## src/rtl/clock_divider_prog_if.sv

```systemverilog
// Configuration write channel of clock_divider_prog: a valid/ready handshake
// carrying a target channel and a new divisor.
interface clock_divider_prog_if #(
  parameter int CH_W  = 3,
  parameter int CNT_W = 16
);
  logic             cfg_valid;
  logic             cfg_ready;
  logic [CH_W-1:0]  cfg_chan;
  logic [CNT_W-1:0] cfg_div;

  modport master (output cfg_valid, output cfg_chan, output cfg_div, input cfg_ready);
  modport slave  (input cfg_valid, input cfg_chan, input cfg_div, output cfg_ready);
endinterface

```

## src/rtl/clock_divider_prog.sv

```systemverilog
// Multi-channel synchronous clock divider with runtime divisors that switch
// only at period boundaries, plus a common sync that phase-aligns all channels.
module clock_divider_prog #(
  parameter int CHANNELS = 5,
  parameter int CNT_W    = 16,
  parameter int CH_W     = (CHANNELS > 1) ? $clog2(CHANNELS) : 1
) (
  input  logic                clk,
  input  logic                reset,
  input  logic                sync,
  clock_divider_prog_if.slave cfg,
  output logic [CHANNELS-1:0] div_out,
  output logic [CHANNELS-1:0] tick
);

  localparam logic [CNT_W-1:0] ONE = CNT_W'(1);

  function automatic logic [CNT_W-1:0] reset_div(input int i);
    if (i + 1 >= CNT_W) return '1;
    return ONE << (i + 1);
  endfunction

  logic [CH_W-1:0]     chan_sel;
  logic [CNT_W-1:0]    d_q   [CHANNELS];
  logic [CNT_W-1:0]    cnt_q [CHANNELS];
  logic [CNT_W-1:0]    p_q   [CHANNELS];
  logic [CHANNELS-1:0] pend_q;

  logic [CNT_W-1:0]    d_n   [CHANNELS];
  logic [CNT_W-1:0]    cnt_n [CHANNELS];
  logic [CNT_W-1:0]    p_n   [CHANNELS];
  logic [CHANNELS-1:0] pend_n;
  logic [CHANNELS-1:0] div_n;
  logic [CHANNELS-1:0] tick_n;

  assign chan_sel = cfg.cfg_chan;

  // Out-of-range channel numbers match nothing, so they stay ready and are dropped.
  always_comb begin
    cfg.cfg_ready = 1'b1;
    for (int i = 0; i < CHANNELS; i++) begin
      if (int'(chan_sel) == i) cfg.cfg_ready = ~pend_q[i];
    end
  end

  always_comb begin
    logic             hit;
    logic             apply;
    logic             wrap;
    logic [CNT_W-1:0] half;
    pend_n = '0;
    div_n  = '0;
    tick_n = '0;
    for (int i = 0; i < CHANNELS; i++) begin
      hit   = cfg.cfg_valid && (int'(chan_sel) == i) && !pend_q[i];
      wrap  = (d_q[i] <= ONE) || (cnt_q[i] == d_q[i] - ONE);
      apply = pend_q[i] && (sync || wrap);

      d_n[i]    = apply ? p_q[i] : d_q[i];
      p_n[i]    = hit ? cfg.cfg_div : p_q[i];
      pend_n[i] = apply ? 1'b0 : (hit | pend_q[i]);

      if (apply || sync || wrap) cnt_n[i] = '0;
      else                       cnt_n[i] = cnt_q[i] + ONE;

      // Odd divisors get the extra cycle in the high phase.
      half      = d_n[i] - (d_n[i] >> 1);
      div_n[i]  = (d_n[i] != '0) && (cnt_n[i] < half);
      tick_n[i] = (d_n[i] != '0) && (cnt_n[i] == '0);
    end
  end

  always_ff @(posedge clk) begin
    if (reset) begin
      for (int i = 0; i < CHANNELS; i++) begin
        d_q[i]   <= reset_div(i);
        cnt_q[i] <= '0;
        p_q[i]   <= '0;
      end
      pend_q  <= '0;
      div_out <= '0;
      tick    <= '0;
    end else begin
      for (int i = 0; i < CHANNELS; i++) begin
        d_q[i]   <= d_n[i];
        cnt_q[i] <= cnt_n[i];
        p_q[i]   <= p_n[i];
      end
      pend_q  <= pend_n;
      div_out <= div_n;
      tick    <= tick_n;
    end
  end

endmodule

```

## src/flat_wrapper.sv

```systemverilog
// flat-port wrapper written by rule: the top's interface ports become plain ports
module clock_divider_prog_flat 
#(
  parameter int CHANNELS = 5,
  parameter int CNT_W    = 16,
  parameter int CH_W     = (CHANNELS > 1) ? $clog2(CHANNELS) : 1
)
  (clk, reset, sync, div_out, tick, cfg_cfg_valid, cfg_cfg_chan, cfg_cfg_div, cfg_cfg_ready);
  clock_divider_prog_if #(.CH_W(CH_W), .CNT_W(CNT_W)) cfg_i ();
  input  logic clk;
  input  logic reset;
  input  logic sync;
  output logic [CHANNELS-1:0] div_out;
  output logic [CHANNELS-1:0] tick;
  input wire logic [$bits(cfg_i.cfg_valid)-1:0] cfg_cfg_valid;
  input wire logic [$bits(cfg_i.cfg_chan)-1:0] cfg_cfg_chan;
  input wire logic [$bits(cfg_i.cfg_div)-1:0] cfg_cfg_div;
  output wire logic [$bits(cfg_i.cfg_ready)-1:0] cfg_cfg_ready;
  assign cfg_i.cfg_valid = cfg_cfg_valid;
  assign cfg_i.cfg_chan = cfg_cfg_chan;
  assign cfg_i.cfg_div = cfg_cfg_div;
  assign cfg_cfg_ready = cfg_i.cfg_ready;
  clock_divider_prog #(.CHANNELS(CHANNELS), .CNT_W(CNT_W), .CH_W(CH_W)) u_core (.clk(clk), .reset(reset), .sync(sync), .cfg(cfg_i), .div_out(div_out), .tick(tick));
endmodule
```

## config.mk

```make
export PLATFORM = asap7
export DESIGN_NAME = clock_divider_prog_flat
export DESIGN_NICKNAME = d
export VERILOG_FILES = /design/src/rtl/clock_divider_prog_if.sv /design/src/rtl/clock_divider_prog.sv /design/src/flat_wrapper.sv
export SDC_FILE = /design/constraint.sdc
export NUM_CORES = 1
export LEC_CHECK = 0
export BUFFER_PORTS_ARGS = -buffer_cell BUFx4_ASAP7_75t_R
export CAP_MARGIN = 20
export CELL_PAD_IN_SITES_DETAIL_PLACEMENT = 1
export CELL_PAD_IN_SITES_GLOBAL_PLACEMENT = 1
export CORE_UTILIZATION = 41
export CORNER = TC
export DETAILED_ROUTE_END_ITERATION = 16
export MAX_ROUTING_LAYER = M5
export PLACE_DENSITY = 0.71
export SYNTH_ARGS = -nofsm -noshare
export SYNTH_HDL_FRONTEND = slang
export SYNTH_SLANG_ARGS = --single-unit
```

## constraint.sdc

```tcl
# times in ps, capacitances in fF
create_clock -name clk -period 739 [get_ports clk]
set_input_delay 73.9 -clock clk [delete_from_list [all_inputs] [get_ports clk]]
set_output_delay 73.9 -clock clk [all_outputs]
set_load 0.5 [all_outputs]
```

# ---- Yosys cells after proc, flatten, opt, wreduce, memory -nomap -nowiden
# Memories as Yosys holds them, arrays and structs flattened.
# Cells that the tools add are included.
dict set report op_classes {
  magnitude_cmp 10
  shift 0
  mux 38
  add_sub_neg 15
  n_reduce_logical 66
  eq_ne 9
  n_div 0
  mul 0
  bitwise_logic 25
}
# cell n
set ops {}
lappend ops {{$mux 16} 30}
lappend ops {{$add 16x1->16 const B} 5}
lappend ops {{$eq 16x16->1} 5}
lappend ops {{$le 16x1->1 const B} 5}
lappend ops {{$logic_not 16->1} 5}
lappend ops {{$lt 16x16->1} 5}
lappend ops {{$reduce_bool 16->1} 5}
lappend ops {{$sub 16x1->16 const B} 5}
lappend ops {{$sub 16x15->16} 5}
lappend ops {{$logic_and 1x1->1} 25}
lappend ops {{$logic_or 1x1->1} 20}
lappend ops {{$or 1x1->1} 20}
lappend ops {{$reduce_or 2->1} 5}
lappend ops {{$eq 3x3->1 const B} 3}
lappend ops {{$mux 1} 8}
lappend ops {{$logic_not 1->1} 5}
lappend ops {{$not 1->1} 5}
lappend ops {{$eq 3x2->1 const B} 1}
lappend ops {{$logic_not 3->1} 1}
dict set report totals {
  latch_bits 0
  n_memories 3
  rom_bits 0
  ff_bits 15
  wordCells 173
  mem_bits_rw 240
}
# memory depth width rd rd_clocked_by_memory_dff write_ports line_no
set mem_list {}
lappend mem_list {u_core.cnt_q 5 16 5 0 5 clock_divider_prog.sv:25} ;# logic [CNT_W-1:0] cnt_q [CHANNELS];
lappend mem_list {u_core.d_q 5 16 5 0 5 clock_divider_prog.sv:24} ;# logic [CNT_W-1:0] d_q [CHANNELS];
lappend mem_list {u_core.p_q 5 16 5 0 5 clock_divider_prog.sv:26} ;# logic [CNT_W-1:0] p_q [CHANNELS];

# ---- Longest topological paths before layout
# Gate-level depths: netlist of run 1.
dict set report logic_depth {
  depth_word 10
  mapped_depth 19
  ltp_nobuf 15
}

# ---- Worst setup path after synthesis of run 1
# OpenSTA, ideal clock, no wires.
dict set report synth_timing {
  path_type {register to register}
  from {memory u_core.d_q[2][4]}
  to {register u_core.div_out[2]}
  path_slack_ps 86.9
  t_required_ps 732.2
  arrival_ps 645.3
  n_path_buf 3
  path_stages_with_launch 19
  setup_time_ps 6.8
  cell_sequence {DFFHQNx1 AND4x1 BUFx2 AND4x1 XOR2x2 OR4x1 OR5x1 BUFx3 BUFx2 AOI211x1 OA211x2 AND4x1 AO21x1 XOR2x2 OA21x2 OA21x2 OR4x1 OA211x2 OA211x2}
}
# item line_no
set synth_rtl {}
lappend synth_rtl {{start: declaration} clock_divider_prog.sv:24}
lappend synth_rtl {{end signal: assignment} clock_divider_prog.sv:90} ;# div_out <= div_n;
lappend synth_rtl {{end: declaration} clock_divider_prog.sv:12} ;# output logic [CHANNELS-1:0] div_out,

==> results.py, run 1 <==
metrics = {
    "logic_synthesis": {
        "ys.flop_type": "DFFHQNx1",
        "syn_inst": 2464,
        "avgSynthCellArea_sq_um": 0.123,
        "async_reset_ff_share_pct": 0,
        "synth-xor-area-share_pct": 13.4,
        "ys_seq_area_share_pct": 24.5,
        "synth_adder_area_share_pct": 0.735,
        "syn-num-nets": 2487,
        "synthSimpleGateAreaFrac_pct": 31.6,
        "synth_comb_area_leader": "simple AND/OR/NAND/NOR gates",
        "synth_seq_cells": 255,
        "ys_top_cells_by_area": "DFFHQNx1 (25%), XNOR2x2 (8.2%), OA211x2 (6.1%)",
        "yosys.area.top_type": "DFFHQNx1",
        "yosys_warnings": 2,
        "yosysTopAreaCellShare_pct": 24.5,
        "yosys.cell_types.count": 46,
        "synth-compound-area-share_pct": 23.3,
        "syn_area_sq_um": 303,
    },
    "die": {
        "die_w_microns": 29.2,
        "core_area_sq_um": 733,
        "rows": 100,
        "initial_core_util_pct": 41.4,
        "die_y_microns": 29.2,
        "die-area_sq_um": 853,
        "ioPinCount": 34,
    },
    "power_and_ir_drop": {
        "ir_drop_v": 0.00150,
        "fin_total_pwr_w": 0.000998,
        "cellPowerDensity_nw_per_um2": 3170,
        "p_leak_nw": 330,
    },
    "hold_path": {
        "hold_class": "input pin to flop",
    },
    "detailed_routing": {
        "drt-initial-drc-count": 546,
        "drc": 0,
        "routedWlPerCell_microns": 2.73,
        "detail-route-antenna-nets": 0,
        "totalWireLength_microns": 7280,
        "vias": 22200,
        "first_pass_iters": 4,
        "vias_per_cell": 8.32,
    },
    "critical_path": {
        "arrival_ps": 792,
        "r2r_end": "u_core.div_out[0]$_SDFF_PP0_",
        "crit_start": "u_core.d_q[0][4]$_SDFF_PP0_",
        "cp-start-kind": "flop",
        "worstSetupEndpoint": "u_core.div_out[0]$_SDFF_PP0_",
        "path_max_fanout": 14,
        "worst_setup_path_end_kind": "flop",
        "crit_required_ps": 828,
        "rrSetupSlack_ps": 36,
        "reg2reg_depth": 15,
        "crit-reg2reg-launch": "u_core.d_q[0][4]$_SDFF_PP0_",
        "worstSetupPathType": "flop to flop",
    },
    "grt": {
        "grt_overflow": 0,
        "grt_max_degree": 73,
        "grt_pass1_wl_microns": 11300,
        "first_global_vias": 21000,
        "grt_usage_pct": 13.0,
    },
    "clocking": {
        "cts_tree": "done",
        "clk_latency_ps": 92,
        "cts_repair_resize_count": 0,
        "clk_path_buf_depth": 3,
        "clk_pin_slew_worst_paths_ps": 16,
        "cts_hold_buf": 0,
        "cts_buffers": 18,
        "cts_setup_buffers": 0,
        "cts-root-buf": "BUFx8",
        "htree_num_levels": 1,
        "clkSinkCount": 255,
    },
    "cells_and_area": {
        "layout.nets": 2430,
        "fillers": 4557,
        "drive_gt1_share_pct": 36.6,
        "antennaDiodeCount": 0,
        "syn_to_final_growth_pct": 3.65,
        "final_common_cell": "DFFHQNx1",
        "layout_common_cells": "DFFHQNx1 (255), NAND2x1 (197), AND3x1 (178), AND2x2 (166), OA211x2 (159)",
    },
    "sta": {
        "whs_ps": 24.4,
        "slew_viol_final": 0,
        "finalCritPeriodShare_pct": 95.2,
        "fmax_mhz": 1420,
        "period_needed_ps": 703,
        "worst_pin_slew_ps": 281,
        "rsz0062_at_grt": "no",
        "slew_headroom_pct": 12.3,
        "skew_ps": 9.74,
        "hold_viol": 0,
        "setup_tns_ps": 0,
        "finalSetupViolCount": 0,
    },
    "outcome": {
        "status": "complete, no violations",
    },
    "run": {
        "drv_cap": 0,
    },
    "place": {
        "gp_congestion": 0.654,
        "dpl.hpwl_microns": 5610,
        "place.port_buffers": 33,
    },
}
-- power by group --
part,switching (W),internal [W]
clock network,0.000165,0.000224
registers,0.0000128,0.000423
logic,0.0000878,0.0000850
total,0.000266,0.000732
-- state kept, by name, indices dropped and copies added, names as in the netlist --
name            count
u_core.cnt_q       80
u_core.d_q         80
u_core.div_out      5
u_core.p_q         80
u_core.pend_q       5
u_core.tick         5
-- synth_stat cells (all sizes together) (16+ instances only) --
cell type and n:
AND4 80, OA21 75, OR4 40, AO221 21
NAND3 16, MAJ 17, INV 140, OAI21 40
AO21 144, AND3 179, OR5 21, AOI211 26
AND5 28, NOR2 114, AND2 166, NOR3 16
DFFHQN 255, OA211 159, NAND2 197, XNOR2 162
AOI21 61, OR2 53, OR3 120, BUF 170
XOR2 91
-- layout make-up --
cell class	count	area, sq um	share of cell area (%)
well taps	251	7.32	2.33
clock inverters	4	0.598	0.190
inverters	140	6.17	1.96
flip-flops and latches	255	74.4	23.6
clock buffers	27	7.68	2.44
multi-input cells	1899	209	66.6
repair buffers	93	8.85	2.81
-- metrics by stage --
stage	utilization, %	std cells	instance area [sq um]	setup slack, ps
3_3_place_gp	41.7	2638	306	48.3
6_report	42.9	2669	314	35.7
5_1_grt	42.9	2669	314	18.3
2_1_floorplan	-	2464	303	86.9
3_5_place_dp	41.7	2638	306	42.5
4_1_cts	42.9	2669	314	40.8
-- critical path: stages, from the launching register on --
cell      delay [ps]
DFFHQNx1          72
AND4x1            61
AND4x1            41
XNOR2x2           42
AND2x2            23
AND5x1            52
OA211x2           51
OR4x1             45
OR5x1             85
NAND2x1           51
XNOR2x2           47
MAJx2             28
OA21x2            24
OA33x2            38
AO21x1            21
AND3x1            16
-- worst min-delay path by stage --
| stage | startpoint | endpoint | cells past startpoint |
|---|---|---|---|
| finish | reset | u_core.d_q[3][9]$_SDFF_PP0_ | 2 |
| global route | reset | u_core.d_q[3][9]$_SDFF_PP0_ | 2 |
| CTS | reset | u_core.d_q[3][9]$_SDFF_PP0_ | 2 |
| detailed placement | u_core.pend_q[1]$_SDFF_PP0_ | u_core.pend_q[1]$_SDFF_PP0_ | 1 |
| global placement | u_core.pend_q[1]$_SDFF_PP0_ | u_core.pend_q[1]$_SDFF_PP0_ | 1 |
| floorplan | u_core.pend_q[1]$_SDFF_PP0_ | u_core.pend_q[1]$_SDFF_PP0_ | 1 |
-- logic make-up (layout without fill, tap and decap cells) --
family | after synthesis | in the layout
and+or+nand+nor | 1030 | 1030
DFF | 255 | 255
xor gates and xnor gates | 253 | 253
buffers and inverters | 310 | 264
AOI/OAI and AO/OA | 599 | 599
adders and majority gates | 17 | 17
-- layer usage --
metal  up-vias  part of all wire, %  GRT usage, %  wire, microns
M5           0                  1.0         0.993             74
M1        8639                    -             -              -
M2       12700                   41          23.7           3010
M3         786                   52          22.0           3780
M4          62                  5.6          1.14            407
M6           0                    0             -              0
M7           -                    0             -              0
Power figures use the tool's default switching activity.
==> run 2: changes to the inputs <==
--- a/config.mk
+++ b/config.mk
@@ -14,6 +14,7 @@
 export DETAILED_ROUTE_END_ITERATION = 16
 export MAX_ROUTING_LAYER = M5
 export PLACE_DENSITY = 0.71
+export SETUP_SLACK_MARGIN = 40.0
 export SYNTH_ARGS = -nofsm -noshare
 export SYNTH_HDL_FRONTEND = slang
 export SYNTH_SLANG_ARGS = --single-unit
==> results.py, run 2 (same netlist as run 1, synthesis figures left out) <==
metrics = {
    "sta": {
        "fmax_mhz": 1460,
        "whs_ps": 24.2,
        "finalCritPeriodShare_pct": 92.7,
        "slew_viol_final": 0,
        "setup_tns_ps": 0,
        "slew_headroom_pct": 12.3,
        "finalSetupViolCount": 0,
        "skew_ps": 10.9,
        "worst_pin_slew_ps": 281,
        "period_needed_ps": 685,
        "rsz0062_at_grt": "yes",
        "hold_viol": 0,
    },
    "detailed_routing": {
        "routedWlPerCell_microns": 2.72,
        "drc": 0,
        "vias_per_cell": 8.32,
        "totalWireLength_microns": 7300,
        "route.m3.wl_microns": 3790,
        "dr_wl_m4_microns": 425,
        "wl_m2_microns": 3000,
        "vias": 22300,
        "detail-route-antenna-nets": 0,
        "drt-initial-drc-count": 540,
        "first_pass_iters": 5,
    },
    "critical_path": {
        "worst_setup_path_end_kind": "flop",
        "crit_start": "u_core.d_q[0][4]$_SDFF_PP0_",
        "rrSetupSlack_ps": 54,
        "worstSetupPathType": "flop to flop",
        "cp-start-kind": "flop",
        "r2r_end": "u_core.div_out[0]$_SDFF_PP0_",
        "arrival_ps": 765,
        "crit-reg2reg-launch": "u_core.d_q[0][4]$_SDFF_PP0_",
        "path_max_fanout": 14,
        "crit_required_ps": 819,
        "reg2reg_depth": 15,
    },
    "die": {
        "core_area_sq_um": 733,
        "rows": 100,
        "initial_core_util_pct": 41.4,
        "die-area_sq_um": 853,
        "ioPinCount": 34,
        "die_w_microns": 29.2,
        "die_y_microns": 29.2,
    },
    "cells_and_area": {
        "layout.nets": 2439,
        "fillers": 4565,
        "utilization_pct": 43.0,
        "syn_to_final_growth_pct": 3.97,
        "stdcell_count": 2678,
        "reg_top3": "u_core.cnt_q (80), u_core.d_q (80), u_core.p_q (80)",
        "layout_common_cells": "DFFHQNx1 (254), NAND2x1 (195), AND3x1 (178), AND2x2 (166), OA211x2 (159)",
        "final_common_cell": "DFFHQNx1",
        "drive_gt1_share_pct": 37.1,
        "antennaDiodeCount": 0,
    },
    "grt": {
        "grt_overflow": 0,
        "grt_max_degree": 73,
        "grt_pass1_wl_microns": 11300,
        "first_global_vias": 21000,
        "grt_usage_pct": 13.0,
    },
    "hold_path": {
        "worstHoldEndpoint": "u_core.d_q[3][9]$_SDFF_PP0_",
        "hold_class": "input pin to flop",
        "min_path_cells": 2,
        "hp-start": "reset",
    },
    "clocking": {
        "cts_buffers": 18,
        "cts_tree": "done",
        "htree_num_levels": 1,
        "clk_latency_ps": 92,
        "cts_hold_buf": 0,
        "clk_pin_slew_worst_paths_ps": 16,
        "cts-root-buf": "BUFx8",
        "clk_path_buf_depth": 3,
        "clkSinkCount": 255,
    },
    "outcome": {
        "status": "complete, no violations",
    },
    "power_and_ir_drop": {
        "ir_drop_v": 0.00150,
        "cellPowerDensity_nw_per_um2": 3170,
        "p_leak_nw": 332,
    },
    "place": {
        "place.port_buffers": 33,
        "post-place-cells": 2638,
        "gp_congestion": 0.654,
        "dpl.hpwl_microns": 5610,
    },
    "run": {
        "drv_cap": 0,
    },
}
[run 2: cell types whose count changed in the layout (fill, tap and decap cells not counted)]
| cell | change |
|---|---|
| DFFHQNx2 | +1 |
| OR5x1 | -1 |
| NAND2x1 | -2 |
| BUFx3 | +9 |
| AND4x1 | -3 |
| AND4x2 | +3 |
| OR5x2 | +1 |
| NAND2x2 | +2 |
| DFFHQNx1 | -1 |
[run 2: area by class of cell]
cell class | count | area (sq um) | area share (%)
Inverter | 140 | 6.17 | 1.96
Clock inverter | 4 | 0.598 | 0.190
Clock buffer | 27 | 7.68 | 2.44
Sequential cell | 255 | 74.4 | 23.6
Multi-Input combinational cell | 1899 | 210 | 66.5
Tap cell | 251 | 7.32 | 2.32
Timing Repair Buffer | 102 | 9.64 | 3.06
[run 2: metal layers]
layer	up-vias	share of wire (%)	global-route usage [%]
M7	-	0	-
M6	0	0	-
M5	0	0.99	0.993
M4	65	5.8	1.14
M3	819	52	22.0
M2	12700	41	23.7
M1	8657	-	-
[run 2: repair_timing]
item / in CTS / in global routing
endpoints found under the hold margin: 0 / 0
setup endpoints to repair: 0 / 4
resized for setup: 0 / 7
setup buffers: 0 / 9
[run 2: power breakdown]
group          internal, W  switching, W
clock network     0.000224      0.000165
registers         0.000423     0.0000128
logic            0.0000857     0.0000880
total             0.000732      0.000266
[run 2: stage by stage]
stage	area, sq um	setup slack [ps]	power [W]
final	315	54.2	0.000999
after global routing	315	39.5	0.00102
after CTS	314	40.8	0.00100
after detailed placement	306	42.5	0.000622
after global placement	306	48.3	0.000620
after floorplan	303	86.9	0.000596
[run 2: worst max path at each step]
stage | to | slack (ps) | cells after the start
2_1_floorplan | u_core.div_out[2]$_SDFF_PP0_ | 87 | 18
3_3_place_gp | u_core.div_out[0]$_SDFF_PP0_ | 48 | 15
3_5_place_dp | u_core.div_out[0]$_SDFF_PP0_ | 42 | 15
4_1_cts | u_core.div_out[0]$_SDFF_PP0_ | 41 | 15
5_1_grt | u_core.div_out[0]$_SDFF_PP0_ | 40 | 15
6_report | u_core.div_out[0]$_SDFF_PP0_ | 54 | 15
[run 2: critical path, stage by stage, from the launching register on]
cell	delay [ps]
DFFHQNx1	72
AND4x1	61
AND4x1	41
XNOR2x2	42
AND2x2	23
AND5x1	52
OA211x2	51
OR4x1	45
OR5x2	82
AND4x1	29
OR4x1	37
OR4x1	41
AOI22x1	22
OA33x2	30
AO21x1	18
AND3x1	24
==> run 3: changes to the inputs <==
--- a/config.mk
+++ b/config.mk
@@ -9,6 +9,7 @@
 export CAP_MARGIN = 20
 export CELL_PAD_IN_SITES_DETAIL_PLACEMENT = 1
 export CELL_PAD_IN_SITES_GLOBAL_PLACEMENT = 1
+export CORE_ASPECT_RATIO = 2
 export CORE_UTILIZATION = 41
 export CORNER = TC
 export DETAILED_ROUTE_END_ITERATION = 16
==> results.py, run 3 (same netlist as run 1, synthesis figures left out) <==
metrics = {
    "place": {
        "gp_congestion": 0.670,
        "place_ws_ps": 42.5,
        "dpl_cell_area_sq_um": 306,
        "dpl.hpwl_microns": 5540,
        "place.port_buffers": 33,
    },
    "cells_and_area": {
        "multiInputGateArea_sq_um": 210,
        "layout.nets": 2424,
        "final_common_cell": "DFFHQNx1",
        "reg_top3": "u_core.cnt_q (80), u_core.d_q (80), u_core.p_q (80)",
        "regArea_sq_um": 74.4,
        "syn_to_final_growth_pct": 3.83,
        "antennaDiodeCount": 0,
        "layout_common_cells": "DFFHQNx1 (250), NAND2x1 (195), AND3x1 (177), AND2x2 (165), OA211x2 (159)",
        "drive_gt1_share_pct": 37.0,
        "postLayoutCellArea_sq_um": 315,
        "fillers": 4600,
    },
    "detailed_routing": {
        "drt-initial-drc-count": 465,
        "vias": 22100,
        "first_pass_iters": 4,
        "detail-route-antenna-nets": 0,
        "totalWireLength_microns": 7290,
        "vias_per_cell": 8.22,
        "drc": 0,
        "routedWlPerCell_microns": 2.71,
    },
    "clocking": {
        "clk_path_buf_depth": 3,
        "cts-root-buf": "BUFx8",
        "clk_latency_ps": 90,
        "clkSinkCount": 255,
        "htree_num_levels": 1,
        "clk_pin_slew_worst_paths_ps": 23,
        "cts_tree": "done",
        "cts_buffers": 16,
    },
    "sta": {
        "skew_ps": 10.5,
        "fmax_mhz": 1470,
        "setup_slack_ps": 59.3,
        "setup_tns_ps": 0,
        "hold_viol": 0,
        "rsz0062_at_grt": "no",
        "period_needed_ps": 680,
        "worst_pin_slew_ps": 272,
        "finalCritPeriodShare_pct": 92.0,
        "finalSetupViolCount": 0,
        "slew_viol_final": 0,
        "slew_headroom_pct": 15.0,
    },
    "run": {
        "drv_cap": 0,
    },
    "die": {
        "die-area_sq_um": 859,
        "initial_core_util_pct": 41.3,
        "core_area_sq_um": 735,
        "ioPinCount": 34,
        "rows": 142,
        "die_w_microns": 21.2,
        "die_y_microns": 40.5,
    },
    "grt": {
        "grt_pass1_wl_microns": 11100,
        "grt_overflow": 0,
        "grt_usage_pct": 13.0,
        "first_global_vias": 20400,
        "grt_max_degree": 100,
    },
    "critical_path": {
        "cp-start-kind": "flop",
        "crit_required_ps": 809,
        "worstSetupPathType": "flop to flop",
        "rrSetupSlack_ps": 59,
        "path_max_fanout": 11,
        "worst_setup_path_end_kind": "flop",
        "arrival_ps": 750,
    },
    "power_and_ir_drop": {
        "cellPowerDensity_nw_per_um2": 3040,
        "p_leak_nw": 328,
        "ir_drop_v": 0.00196,
    },
    "outcome": {
        "status": "complete, no violations",
    },
    "hold_path": {
        "hold_class": "input pin to flop",
    },
}
run 3: changes by cell type in the layout (fill, tap and decap cells not counted), sizes merged:
cell and change:
BUF -20, CKINVDC +3
run 3: worst max-delay path, stage by stage, from the launching register on:
cell      delay [ps]
DFFHQNx1          70
AND4x1            45
BUFx3             32
NAND3x1           19
AO21x1            25
OR5x1             45
OR5x1             65
OAI21x1           54
BUFx3             44
AO21x1            48
AO31x2            47
XNOR2x2           47
AND2x2            24
OA211x2           31
AO211x2           24
AND4x1            18
AOI211x1          14
run 3: worst paths after layout:
check	from	to	cells past startpoint
max	u_core.d_q[1][1]$_SDFF_PP0_	u_core.div_out[1]$_SDFF_PP0_	16
min	cfg_cfg_div[11]	u_core.p_q[0][75]$_SDFFE_PP0P_	2
max reg2reg	u_core.d_q[1][1]$_SDFF_PP0_	u_core.div_out[1]$_SDFF_PP0_	16
min reg2reg	u_core.p_q[0][53]$_SDFFE_PP0P_	u_core.d_q[3][5]$_SDFF_PP0_	2
run 3: timing repair:
item	CTS	global route
cloned	0	0
setup endpoints to repair	3	4
endpoints found under the hold margin	0	0
pin swaps	0	2
setup buffers	0	4
resized for setup	3	13
hold buffers	0	0
run 3: layer usage:
metal	vias to the layer above	GRT usage, %	wire, microns
M3	724	22.4	3870
M1	8625	-	-
M2	12700	23.2	2960
M4	57	0.981	381
M6	0	-	0
M7	-	-	0
M5	0	1.10	78
run 3: where the power goes:
| group | switching (W) | total, W | internal (W) |
|---|---|---|---|
| logic | 0.0000883 | 0.000173 | 0.0000847 |
| registers | 0.0000131 | 0.000435 | 0.000421 |
| clock network | 0.000170 | 0.000349 | 0.000178 |
run 3: final cells by class:
type / instances / area share (%)
Sequential cell: 255 / 23.6
Clock buffer: 20 / 1.86
Multi-Input combinational cell: 1899 / 66.6
Inverter: 140 / 1.96
Clock inverter: 7 / 0.611
Timing Repair Buffer: 89 / 2.68
Tap cell: 284 / 2.63
run 3: stage by stage:
stage | hold slack, ps | utilization [%] | std cells | power, W
3_3_place_gp | 78.6 | 41.7 | 2663 | 0.000621
4_1_cts | 27.9 | 42.7 | 2690 | 0.000960
3_5_place_dp | 78.8 | 41.7 | 2663 | 0.000622
5_1_grt | 26.1 | 42.9 | 2694 | 0.000980
6_report | 32.3 | 42.9 | 2694 | 0.000956
2_1_floorplan | 62.6 | - | 2464 | 0.000596
